<file path="src/rtl/cdu_pulse_gen.sv">
// CDU increment pulse generator: accumulates signed counts and meters them out as CDUP/CDUM pulses.
// Define CDU_PULSE_OVF_EN to add the sticky saturation flag port ovf.
module cdu_pulse_gen #(
    parameter int CNT_W     = 8,
    parameter int PULSE_W   = 4,
    parameter int GAP_SLOTS = 7
) (
    input  logic                    clk,
    input  logic                    rst,
    input  logic                    slot_tick,
    input  logic                    inc_up,
    input  logic                    inc_dn,
    input  logic                    zero,
    output logic                    CDUP,
    output logic                    CDUM,
    output logic signed [CNT_W-1:0] pending,
    output logic                    busy
`ifdef CDU_PULSE_OVF_EN
    ,
    output logic                    ovf
`endif
);

    localparam int WW = (PULSE_W > 1) ? $clog2(PULSE_W) : 1;
    localparam int SW = (GAP_SLOTS > 1) ? $clog2(GAP_SLOTS) : 1;
    localparam logic [WW-1:0] WLAST = WW'(PULSE_W - 1);
    localparam logic [SW-1:0] SLAST = SW'(GAP_SLOTS - 1);

    localparam logic signed [CNT_W+1:0] ONE   = {{(CNT_W+1){1'b0}}, 1'b1};
    localparam logic signed [CNT_W+1:0] MAX_S = {3'b000, {(CNT_W-1){1'b1}}};
    localparam logic signed [CNT_W+1:0] MIN_S = -MAX_S;

    typedef enum logic [1:0] {
        IDLE  = 2'd0,
        PULSE = 2'd1,
        GAP   = 2'd2
    } state_t;

    state_t                  state, state_nxt;
    logic [WW-1:0]           wcnt, wcnt_nxt;
    logic [SW-1:0]           scnt, scnt_nxt;
    logic                    pol, pol_nxt;
    logic                    launch;
    logic signed [CNT_W+1:0] step, sum;
    logic signed [CNT_W-1:0] pending_nxt;
    logic                    sat_hi, sat_lo;

    always_comb begin
        state_nxt   = state;
        wcnt_nxt    = wcnt;
        scnt_nxt    = scnt;
        pol_nxt     = pol;
        launch      = 1'b0;
        step        = '0;
        sum         = '0;
        sat_hi      = 1'b0;
        sat_lo      = 1'b0;
        pending_nxt = pending;

        unique case (state)
            IDLE: begin
                if (slot_tick && !zero && (pending != '0)) begin
                    launch    = 1'b1;
                    pol_nxt   = ~pending[CNT_W-1];
                    wcnt_nxt  = '0;
                    state_nxt = PULSE;
                end
            end
            PULSE: begin
                if (wcnt == WLAST) begin
                    wcnt_nxt  = '0;
                    scnt_nxt  = '0;
                    state_nxt = GAP;
                end else begin
                    wcnt_nxt = wcnt + 1'b1;
                end
            end
            GAP: begin
                if (slot_tick) begin
                    if (scnt == SLAST) begin
                        scnt_nxt  = '0;
                        state_nxt = IDLE;
                    end else begin
                        scnt_nxt = scnt + 1'b1;
                    end
                end
            end
            default: state_nxt = IDLE;
        endcase

        // Strobe and launch decrement are summed before clamping, so a
        // strobe at the rail is only discarded when the net change overflows.
        if (!zero) begin
            if (inc_up && !inc_dn)
                step = ONE;
            else if (inc_dn && !inc_up)
                step = -ONE;
        end
        if (launch)
            step = pending[CNT_W-1] ? (step + ONE) : (step - ONE);

        sum    = {{2{pending[CNT_W-1]}}, pending} + step;
        sat_hi = (sum > MAX_S);
        sat_lo = (sum < MIN_S);

        if (zero)
            pending_nxt = '0;
        else if (sat_hi)
            pending_nxt = MAX_S[CNT_W-1:0];
        else if (sat_lo)
            pending_nxt = MIN_S[CNT_W-1:0];
        else
            pending_nxt = sum[CNT_W-1:0];
    end

    always_ff @(posedge clk) begin
        if (rst) begin
            state   <= IDLE;
            wcnt    <= '0;
            scnt    <= '0;
            pol     <= 1'b0;
            pending <= '0;
        end else begin
            state   <= state_nxt;
            wcnt    <= wcnt_nxt;
            scnt    <= scnt_nxt;
            pol     <= pol_nxt;
            pending <= pending_nxt;
        end
    end

`ifdef CDU_PULSE_OVF_EN
    always_ff @(posedge clk) begin
        if (rst || zero)
            ovf <= 1'b0;
        else if (sat_hi || sat_lo)
            ovf <= 1'b1;
    end
`endif

    assign CDUP = (state == PULSE) && pol;
    assign CDUM = (state == PULSE) && !pol;
    assign busy = (state != IDLE);

endmodule

</file>
<file path="config.mk">
export PLATFORM = ihp-sg13g2
export DESIGN_NAME = cdu_pulse_gen
export DESIGN_NICKNAME = d
export VERILOG_FILES = /design/src/rtl/cdu_pulse_gen.sv
export SDC_FILE = /design/constraint.sdc
export NUM_CORES = 1
export LEC_CHECK = 0
export BUFFER_PORTS_ARGS = -buffer_cell sg13g2_buf_2
export CORE_MARGIN = 35
export CORE_UTILIZATION = 47
export DETAILED_ROUTE_END_ITERATION = 12
export HOLD_SLACK_MARGIN = 0.06
export PLACE_DENSITY = 0.63
export SLEW_MARGIN = 30
export SYNTH_ARGS = -nofsm -noshare
export SYNTH_HDL_FRONTEND = slang
export SYNTH_SLANG_ARGS = --single-unit
export TNS_END_PERCENT = 100
</file>
<file path="constraint.sdc">
create_clock -name clk -period 2.8 [get_ports clk]
set_clock_uncertainty 0.05 [all_clocks]
set_input_delay 0.56 -clock clk [delete_from_list [all_inputs] [get_ports clk]]
set_output_delay 0.56 -clock clk [all_outputs]
set_load 0.005 [all_outputs]
</file>
Word level (Yosys, flattened, before mapping)
Cells that the tools add are included.
{ "word_totals": {"regBits": 16, "out_inout_bits": 11, "wordCells": 64} }
{ "op_classes": {"n_bitwise": 1, "add_sub_neg": 5, "n_reduce_logical": 21, "mux": 21, "n_lt_le_gt_ge": 2, "eq_ne": 8} }
{ "op_table": {"columns": ["operator", "count"], "rows": [
  ["10-bit 2-to-1 mux", 5],
  ["2-bit 2-to-1 mux", 6],
  ["10-bit adder", 1],
  ["10-bit by 2-bit adder with 10-bit output, second input constant", 1],
  ["10-bit by 8-bit > comparator with 1-bit output, second input constant", 1],
  ["10-bit by 8-bit less-than comparator with 1-bit output, second input constant", 1],
  ["10-bit by 2-bit subtractor with 10-bit output, second input constant", 1],
  ["3-bit 2-to-1 mux", 3],
  ["8-bit 2-to-1 mux", 1],
  ["2-bit inequality test, second input constant", 4],
  ["8-bit nonzero test", 1],
  ["7-bit 2-to-1 mux", 1],
  ["1-bit logical AND", 6],
  ["2-bit case mux with 3 select lines", 1],
  ["3-bit case mux with 2 select lines", 1],
  ["2-bit nonzero test", 3],
  ["2-bit == test, second input constant", 2],
  ["1-bit logical NOT", 4],
  ["2-bit case mux with 2 select lines", 1],
  ["2-bit AND reduction", 2],
  ["4-bit AND reduction", 1],
  ["3-bit by 1-bit adder with 3-bit output, second input constant", 1],
  ["3-bit == test, second input constant", 1],
  ["3-bit AND reduction", 1],
  ["other kinds (7)", 8]
]} }

Longest topological paths before layout
Gate-level depths: netlist of the first run.
{ "depth": {"depth_word": 12, "mapped_depth": 9, "mapped_depth_nobuf": 9} }

Worst setup path after synthesis of the first run
OpenSTA, ideal clock, no wires.
{ "synth_timing": {"kind": "input port to flip-flop", "start": "in slot_tick", "end": "reg pending[2]", "t_arrival_ps": 1613, "setup_slack_ps": 1007, "stages": 8, "setup_time_ps": 130, "cell_sequence": "nor2b_1 -> nand2_1 -> a221oi_1 -> nor2b_2 -> nor4_2 -> o21ai_1 -> a221oi_1 -> a21oi_1"} }
{ "synth_between": {"elab_chain_cells": 9, "elab_cells_between_ends": 10} }
{ "synth_rtl": {"columns": ["element", "line", "source"], "rows": [
  ["start: declaration", "10", "input logic slot_tick,"],
  ["1-bit logical AND (*) (2 in series)", "62", "if (slot_tick && !zero && (pending != '0)) begin"],
  ["1-bit 2-to-1 mux (*)", "62", null],
  ["1-bit 2-to-1 mux (*)", "60", "unique case (state)"],
  ["10-bit 2-to-1 mux (*)", "99", "if (launch)"],
  ["10-bit adder (*)", "102", "sum = {{2{pending[CNT_W-1]}}, pending} + step;"],
  ["10-bit by 8-bit less-than comparator with 1-bit output", "104", "sat_lo = (sum < MIN_S);"],
  ["8-bit 2-to-1 mux", "110", "else if (sat_lo)"],
  ["7-bit 2-to-1 mux (*)", "108", "else if (sat_hi)"],
  ["end signal: assignment", "128", "pending <= pending_nxt;"],
  ["end: declaration", "16", "output logic signed [CNT_W-1:0] pending,"]
]} }
Every way passes the cells marked *; elsewhere a longest branch is shown, timed or not.
A chain may end at the register's enable or synchronous reset.

Worst setup path after layout of the first run
{ "layout_timing": {"start": "in slot_tick", "end": "reg pending[4]"} }
The elaborated chain is that of the path after synthesis.

==> reports/metrics.yaml, run 1 <==
cts_root_buf: "buf_4"
hold_viol: 0
status: "finished, final reports clean"
hold_class: "reg2reg"
fillers: 297
dp_hpwl_um: 4360
post-route-period-util_pct: 72.9
fin_crit_ps: 2040
drt_drc_violations_left: 0
yosysSeqAreaShare_pct: 31.5
syn_area_um2: 2490
cts-hold-fix-buffers: 0
relSlewSlack_pct: 85.9
nWellTaps: 0
cp-start-kind: "input port"
fin_area_um2: 2800
core_um2: 4930
routed_wl_um: 5270
clock_latency_ps: 180
clock.fmax_ghz: 0.490
numCtsBuffers: 5
critPathBufInv: 1
cts_resized: 0
ys_types: 35
postCtsSetupBuffers: 0
grt_usage_pct: 3.51
crit_type: "in2reg"
cts_sinks: 16
vias: 1397
drtAntennaViolNets: 0
grt_max_degree: 9
antenna_found_initial: 0
grt_pass1_wl_um: 8230
worstPathCellList: "buf_2 -> nor2b_1 -> nand2_1 -> a221oi_1 -> nor2b_2 -> nor4_2 -> o21ai_1 -> a221oi_1 -> a21oi_1"
cts_tree: "built"
die_width_um: 143
cpMostUsedCell: "a221oi_1"
post-place-ws_ps: 583
die_area_um2: 20400
drive_above_1_share_pct: 13.1
gp_congestion: 0.493
drv_fanout: 0
timing.setup.tns_ps: 0
chipHeight_um: 143
synthCells: 185
crit_arrival_ps: 2050
nNetsFinal: 230
clock_path_buffers: 2
rsz0062_at_grt: "false"
hold-worst-slack_ps: 276
grt_pass1_vias: 1352
syn_avg_cell_area_um2: 13.4
mostFrequentLayoutCells: "19 x a21oi_1, 18 x nand2_1"
cp-end-kind: "flip-flop"
first_pass_iters: 4
max_cap_violations: 0
critical-path-top-delay-family: "compound AO/OA/AOI/OAI gates"
vias_per_cell: 6.29
area_delta_synth_final_pct: 12.5
start_util_pct: 50.4
drt_iter0_drc: 90
ir_drop_mv: 3.59
tightest_slew_ps: 352
overflow: 0
setup_ws_ps: 758
port-buffer-count: 16
wl_per_cell_um: 23.7
yosysWarningCount: 1
dpl_cell_area_um2: 2720
synth-seq-cells: 16
io_pins: 17
htreeDepth: 2
layout_commonest_cell: "a21oi_1"
total_leakage_power_nw: 141
final_util_pct: 56.7
slew_violations: 0
worstPathRequired_ps: 2800
cpMaxStageDelayCell: "a221oi_1"
critPathMaxFanout: 8
clkTransAtPathRegs_ps: 40
max_stage_delay_ps: 340
setup_viol: 0
antennaDiodeCount: 0
num_rows: 18
p_per_area_nw_per_um2: 315
## metrics by stage
stage          instances  power [mW]
2_1_floorplan        200       0.666
3_3_place_gp         217       0.764
3_5_place_dp         217       0.769
4_1_cts              222       0.890
5_1_grt              222       0.938
6_report             222       0.882
## where the power goes
group | switching [mW] | internal [mW]
registers | 0.0460 | 0.371
clock network | 0.0520 | 0.0653
logic | 0.190 | 0.158
total | 0.288 | 0.594
## synthesized netlist by cell type
master | instances | share of area [%]
nand4_1 | 7 | 3.1
xor2_1 | 5 | 2.9
xnor2_1 | 4 | 2.3
or2_1 | 4 | 1.5
nand2b_1 | 6 | 2.2
nand2_1 | 18 | 5.3
nor4_1 | 3 | 1.3
a21o_1 | 7 | 3.6
nor2_1 | 16 | 4.7
a22oi_1 | 2 | 0.87
nor3_1 | 8 | 2.9
buf_8 | 1 | 0.95
nor4_2 | 3 | 2.6
or4_1 | 1 | 0.58
and2_1 | 8 | 2.9
nor2b_1 | 10 | 3.6
and4_1 | 2 | 1.2
buf_1 | 1 | 0.29
dfrbpq_1 | 16 | 32
nand3_1 | 5 | 1.8
nand2_2 | 1 | 0.44
nor2b_2 | 1 | 0.51
a21oi_1 | 19 | 6.9
mux2_1 | 3 | 2.2
a21o_2 | 1 | 0.58
nand3b_1 | 2 | 1.0
and3_1 | 2 | 1.0
tiehi | 1 | 0.29
buf_2 | 4 | 1.5
a221oi_1 | 7 | 4.1
inv_1 | 7 | 1.5
inv_2 | 1 | 0.29
o21ai_1 | 7 | 2.6
or3_1 | 1 | 0.51
nor2_2 | 1 | 0.44
## layout make-up
class	count	area (um2)	share of cell area, %
tie cells	16	116	4.15
repair buffers	23	196	7.01
flip-flops and latches	16	784	28.0
multi-input cells	154	1580	56.6
clock buffers	5	72.6	2.60
inverters	8	45.4	1.62
## kinds of logic after synthesis
logic type      synth area share, %
compound gates                 18.6
buf+inv                        4.53
other cells                   0.292
flops                          31.5
xor+xnor                       5.26
simple gates                   37.6
mux                            2.19
## worst reg2reg max path, stage by stage, from the launching register on
cell and delay [ps]:
dfrbpq_1 230, nor2_2 130, inv_2 80, nor2_1 230
and2_1 210, a221oi_1 130, nand2_1 90, nand4_1 320
nor2_1 150, a21o_1 100
## layer usage
metal / GRT usage (%) / vias up / wire (um)
Metal4: 0 / 2 / 110
Metal5: 0 / - / 3
Metal2: 8.08 / 632 / 2620
Metal1: - / 732 / -
Metal3: 6.14 / 31 / 2540
## registers in the layout, indices dropped and copies added, names as in the netlist
| register | flops |
|---|---|
| scnt | 3 |
| wcnt | 2 |
| state | 2 |
| pol | 1 |
| pending | 8 |
## final timing paths
path | slack, ps | startpoint | depth (start not counted) | to
setup / recovery | 760 | slot_tick | 9 | pending[4]
hold / removal | 280 | wcnt[1] | 2 | wcnt[1]
setup reg to reg | 960 | state[0] | 9 | pending[5]
hold reg to reg | 280 | wcnt[1] | 2 | wcnt[1]
No activity file was read; power rests on OpenSTA's default activity.
==> run 2, diff against run 1 <==
--- a/config.mk
+++ b/config.mk
@@ -5,12 +5,13 @@
 export SDC_FILE = /design/constraint.sdc
 export NUM_CORES = 1
 export LEC_CHECK = 0
+export ABC_AREA = 1
 export BUFFER_PORTS_ARGS = -buffer_cell sg13g2_buf_2
 export CORE_MARGIN = 35
 export CORE_UTILIZATION = 47
 export DETAILED_ROUTE_END_ITERATION = 12
 export HOLD_SLACK_MARGIN = 0.06
-export PLACE_DENSITY = 0.63
+export PLACE_DENSITY = 0.67
 export SLEW_MARGIN = 30
 export SYNTH_ARGS = -nofsm -noshare
 export SYNTH_HDL_FRONTEND = slang
==> constraint.sdc (replaced) <==
create_clock -name clk -period 1.7 [get_ports clk]
set_clock_uncertainty 0.05 [all_clocks]
set_input_delay 0.34 -clock clk [delete_from_list [all_inputs] [get_ports clk]]
set_output_delay 0.34 -clock clk [all_outputs]
set_load 0.005 [all_outputs]
==> run 2 against run 1 <==
The run now ends with negative setup slack unresolved. Worst setup slack got worse by 1000 ps. Sequential share of layout area decreased by 0.73 points. Global-route usage is essentially flat. Register-to-register slack worse by 1200 ps. Critical path depth is 8 higher. Core utilization grew 16 points. Cell count rose by 18%. Clock-buffer cell count stayed put. First-iteration DRC count down 43%. Cell area up 2.9%. Non-clock buffer count grew 55.
==> reports/metrics.yaml, run 2 <==
cp-end-kind: "flip-flop"
cts_sinks: 16  # unchanged
synth_top_area_cell: "dfrbpq_1"
die_width_um: 136  # -4.6%
p_per_area_nw_per_um2: 422  # +34%
mostFrequentLayoutCells: "59 x buf_1, 24 x buf_2, 22 x inv_1"
ir_drop_mv: 5.02  # +40%
slew_violations: 0  # unchanged
cts-hold-fix-buffers: 0  # unchanged
clock_latency_ps: 190  # about the same
critPathMaxFanout: 8  # unchanged
cts_root_buf: "buf_2"
largest-register: "pending"
syn_area_um2: 2060  # -17%
total_leakage_power_nw: 81.1  # -42%
post-place-ws_ps: -401  # -985 ps
relSlewSlack_pct: 91.5  # +5.6 points
nNetsFinal: 269  # +17%
worstPathRequired_ps: 1720  # -1080 ps
yosys-top-cells-area: "dfrbpq_1 38%, nand2_1 8.8%, a21oi_1 7.1%, nor2_1 6.7%, inv_1 5.8%"
htreeDepth: 2  # unchanged
area_delta_synth_final_pct: 40.0
num_rows: 16  # -2
ys_types: 24  # -31%
hold_viol: 0  # unchanged
overflow: 0  # unchanged
gp_congestion: 0.512  # +3.8%
rsz0062_at_grt: "true"
yosysWarningCount: 1  # unchanged
min_path_cells: 2  # unchanged
first_pass_iters: 4  # unchanged
synth_flop_cell: "dfrbpq_1"
setup_ws_ps: -271  # -1030 ps
antennaDiodeCount: 0  # unchanged
routed_wl_um: 4650  # -12%
drv_fanout: 0  # unchanged
yosysTopAreaCellShare_pct: 38.1  # +6.6 points
drtAntennaViolNets: 0  # unchanged
core_um2: 3980  # -19%
dpl.cell_count: 238  # +9.7%
grt_pass1_wl_um: 7190  # -13%
yosysSeqAreaShare_pct: 38.1  # +6.6 points
vias_per_cell: 4.93  # -22%
tightest_slew_ps: 213  # -139 ps
drt_drc_violations_left: 0  # unchanged
start_util_pct: 51.7  # +1.3 points
io_pins: 17  # unchanged
grt_max_degree: 9  # unchanged
clkTransAtPathRegs_ps: 50  # about the same
synth.top_cells.by_count: "25 x nand2_1, 22 x inv_1, 19 x nor2_1"
top_regs: "pending (8), scnt (3)"
grt_pass1_vias: 1281  # -5.3%
post-route-period-util_pct: 116
timing.setup.tns_ps: -1990  # -1990 ps
syn_avg_cell_area_um2: 12.6  # -6.1%
chipHeight_um: 136  # -4.6%
cts_tree: "built"
status: "finished with violations"
wl_per_cell_um: 17.8  # -25%
final_cells: 261  # +18%
setup_viol: 8  # +8
clock.fmax_ghz: 0.507
layout_commonest_cell: "buf_1"
crit_arrival_ps: 1990  # -60 ps
grt_usage_pct: 3.48  # -0.033 points
port-buffer-count: 16  # unchanged
largest_reg_flops: 8  # unchanged
drt_iter0_drc: 51  # -43%
die_area_um2: 18500  # -9.0%
clock_path_buffers: 2  # unchanged
ff2ff_path_depth: 17  # +8
antenna_found_initial: 0  # unchanged
fin_crit_ps: 1970
synth-seq-cells: 16  # unchanged
drive_above_1_share_pct: 21.8  # +8.8 points
max_cap_violations: 0  # unchanged
cp-start-kind: "input port"
vias: 1286  # -7.9%
hold_class: "in2reg"
synth_most_common_cell: "nand2_1"
numCtsBuffers: 5  # unchanged
crit_type: "in2reg"
violations: "negative setup slack"
dp_hpwl_um: 3670  # -16%
nWellTaps: 0  # unchanged
synthCells: 163  # -12%
-- run 2: worst paths after layout --
| kind | startpoint | end | slack (ps) |
|---|---|---|---|
| max | zero | pending[3] | -270 |
| max reg2reg | pending[7] | pending[3] | -230 |
| min | rst | state[0] | 220 |
| min reg2reg | scnt[2] | scnt[2] | 250 |
-- run 2: kinds of logic after synthesis --
logic type	count (synthesis)	synth area share (%)
compound gates	31	14.4
xor+xnor	10	7.06
other cells	1	0.353
flops	16	38.1
simple gates	79	32.7
buf+inv	26	7.41
-- run 2: stage by stage --
stage | area, um2 | total power, mW | util (%) | hold slack (ps)
6_report | 2880 | 1.22 | 72.4 | 216
5_1_grt | 2880 | 1.29 | 72.4 | 191
4_1_cts | 2830 | 1.20 | 71.1 | 210
3_5_place_dp | 2650 | 1.03 | 66.6 | 235
3_3_place_gp | 2650 | 1.02 | 66.6 | 226
2_1_floorplan | 2180 | 0.865 | - | 212
-- run 2: timing repair --
item                                    4_1_cts  5_1_grt
resized for setup                             9        5
endpoints found under the setup margin        8        8
cloned                                        0        0
setup buffers                                13        5
pin swaps                                    13       11
-- run 2: layout make-up --
type                            count  area (um2)
Multi-Input combinational cell    120        1170
Fill cell                         215        1100
Sequential cell                    16         786
Timing Repair Buffer               78         601
Inverter                           26         163
Tie cell                           16         116
Clock buffer                        5        45.4
-- run 2: critical path, cell delays in order --
cell and delay [ps]:
buf_2 80, inv_4 30, nand2_1 80, nor3_2 170, nand2_2 100, nand2_2 100, nand3_1 130, a21oi_2 130
xnor2_1 160, nand3_1 90, or2_1 120, nor3_2 90, nand2_1 80, nand2_2 50, nand2_2 120, nand2_1 60
a21oi_1 60
-- run 2: power by group --
group / total, mW / internal [mW] / switching [mW]
Sequential: 0.593 / 0.574 / 0.0184
Clock: 0.146 / 0.0583 / 0.0872
Combinational: 0.477 / 0.208 / 0.269
-- run 2: per-layer routing --
layer	wire length, um	up-vias	track usage, %
Metal5	24	-	0
Metal4	166	5	0
Metal3	2070	27	6.20
Metal2	2390	543	7.86
Metal1	-	711	-
==> run 3, diff against run 2 <==
==> constraint.sdc (replaced) <==
create_clock -name clk -period 1.65 [get_ports clk]
set_clock_uncertainty 0.05 [all_clocks]
set_input_delay 0.33 -clock clk [delete_from_list [all_inputs] [get_ports clk]]
set_output_delay 0.33 -clock clk [all_outputs]
set_load 0.005 [all_outputs]
==> run 3 against run 2 <==
The flow still finishes with violations (negative setup slack). Global-route usage increased by 0.066 points. Die area unchanged. Total power increased by 4.0%.
==> reports/metrics.yaml, run 3 (synthesized netlist as in run 2, its figures left out) <==
grt_pass1_vias: 1296  # +1.2%
p_int_mw: 0.870  # +3.5%
die_area_um2: 18500  # unchanged
drt_iter0_drc: 40  # -22%
chipHeight_um: 136  # unchanged
core_um2: 3980  # unchanged
ir_drop_mv: 5.08  # +1.0%
overflow: 0  # unchanged
post-route-period-util_pct: 123
clkTransAtPathRegs_ps: 50  # about the same
grt_pass1_wl_um: 7340  # +2.2%
max_cap_violations: 0  # unchanged
metal4_length_um: 107  # -36%
cts_sinks: 16  # unchanged
relSlewSlack_pct: 91.6  # about the same
p_sw_share_pct: 31.2  # +0.32 points
hold_viol: 0  # unchanged
setup_viol: 8  # unchanged
crit_type: "in2reg"
grt_max_degree: 9  # unchanged
vias: 1305  # +1.5%
wl_metal2_um: 2520  # +5.1%
fin_area_um2: 2900  # +0.95%
final_util_pct: 73.0  # +0.68 points
die_width_um: 136  # unchanged
violations: "negative setup slack"
clkPwrFrac_pct: 11.9  # about the same
clock_latency_ps: 190  # about the same
fin_crit_ps: 2030
antenna_found_initial: 0  # unchanged
antennaDiodeCount: 0  # unchanged
status: "finished with violations"
worstPathRequired_ps: 1670  # -50 ps
port-buffer-count: 16  # unchanged
slew_violations: 0  # unchanged
mostFrequentLayoutCells: "64 x buf_1, 22 x inv_1, 22 x buf_2"
cts-hold-fix-buffers: 0  # unchanged
comb_power_share_pct: 39.8  # +0.5 points
numCtsBuffers: 5  # unchanged
gp_congestion: 0.512  # unchanged
wl_metal3_um: 2130  # +2.9%
cts_tree: "built"
start_util_pct: 51.7  # unchanged
htreeDepth: 2  # unchanged
tightest_slew_ps: 211  # -1.63 ps
first_pass_iters: 4  # unchanged
total_leakage_power_nw: 80.0  # -1.3%
drv_fanout: 0  # unchanged
cts_root_buf: "buf_2"
grt_usage_pct: 3.54  # +0.066 points
drt_drc_violations_left: 0  # unchanged
hold_class: "in2reg"
largest_reg_flops: 8  # unchanged
crit_arrival_ps: 2050  # +60 ps
switching_power_mw: 0.394  # +5.1%
critPathMaxFanout: 6  # -2
clock.fmax_ghz: 0.493
vias_per_cell: 4.94  # +0.32%
drtAntennaViolNets: 0  # unchanged
dpl_cell_area_um2: 2650  # unchanged
p_total_mw: 1.26  # +4.0%
drive_above_1_share_pct: 22.0  # +0.13 points
p_per_area_nw_per_um2: 435  # +3.0%
dp_hpwl_um: 3670  # unchanged
io_pins: 17  # unchanged
top_regs: "pending (8), scnt (3)"
layout_commonest_cell: "buf_1"
clock_path_buffers: 2  # unchanged
seqPwrFrac_pct: 48.4  # -0.4 points
wl_per_cell_um: 18.0  # +0.99%
nNetsFinal: 272  # +1.1%
num_rows: 16  # unchanged
area_delta_synth_final_pct: 41.3
rsz0062_at_grt: "true"
largest-register: "pending"
cp-end-kind: "flip-flop"
setup_ws_ps: -378  # -107 ps
cp-start-kind: "input port"
routed_wl_um: 4750  # +2.2%
nWellTaps: 0  # unchanged
==> run 3: cell count changes in the layout (fill, tap and decap cells not counted) <==
cell	before	now
buf_1	59	64
buf_2	24	22
nand2_1	17	15
nand2_2	14	16
dfrbpq_1	15	14
dfrbpq_2	1	2
==> run 3: final cells by class <==
type,count,area (um2)
clock buffer,5,45.4
fill,212,1070
inverter,26,163
multi-input combinational,120,1170
sequential,16,787
tie,16,116
timing repair buffer,81,619
==> run 3: per-layer routing <==
layer | vias to the layer above | global-route usage [%] | share of wire [%]
Metal1 | 716 | - | -
Metal2 | 560 | 8.11 | 53
Metal3 | 29 | 6.23 | 45
Metal4 | 0 | 0 | 2.3
Metal5 | - | 0 | 0
==> run 3: path summary, 6_finish.rpt <==
| path | to | slack, ps | cells after the start | from |
|---|---|---|---|---|
| min reg2reg | scnt[2] | 250 | 2 | scnt[2] |
| min | state[0] | 200 | 2 | rst |
| max reg2reg | pending[2] | -360 | 19 | pending[3] |
| max | pending[2] | -380 | 19 | zero |
==> run 3: power by group through the flow <==
stage	clock [mW]	combinational, mW	sequential [mW]
6_report	0.150	0.503	0.611
5_1_grt	0.174	0.555	0.613
4_1_cts	0.154	0.474	0.610
3_5_place_dp	0	0.442	0.618
3_3_place_gp	0	0.430	0.616
2_1_floorplan	0	0.268	0.623
==> run 3: metrics by stage <==
step                      setup slack (ps)  hold WS, ps  cells  TNS, ps
after global placement                -393          226    238    -2900
after detailed placement              -441          235    238    -3330
after global routing                  -471          181    264    -3600
after floorplan                       -160          212    178    -1070
after CTS                             -237          200    257    -1700
final                                 -378          205    264    -2820
==> run 3: what timing repair did <==
action                     in CTS  in global routing
setup buffers                  14                  7
pin swaps                      12                 18
gates resized for setup         9                  7
setup endpoints to repair       8                  8
==> run 3: critical path, stage by stage <==
cell,delay [ps]
buf_2,80
inv_4,30
nand2_1,100
nor3_2,170
buf_1,120
xor2_1,90
nor2b_1,120
a21oi_2,110
buf_1,90
nor2_2,60
nand2_2,60
o21ai_1,120
xnor2_1,120
nor3_2,100
nand2_2,70
nand2_2,50
nand2_2,120
nand2_2,60
a21oi_1,60
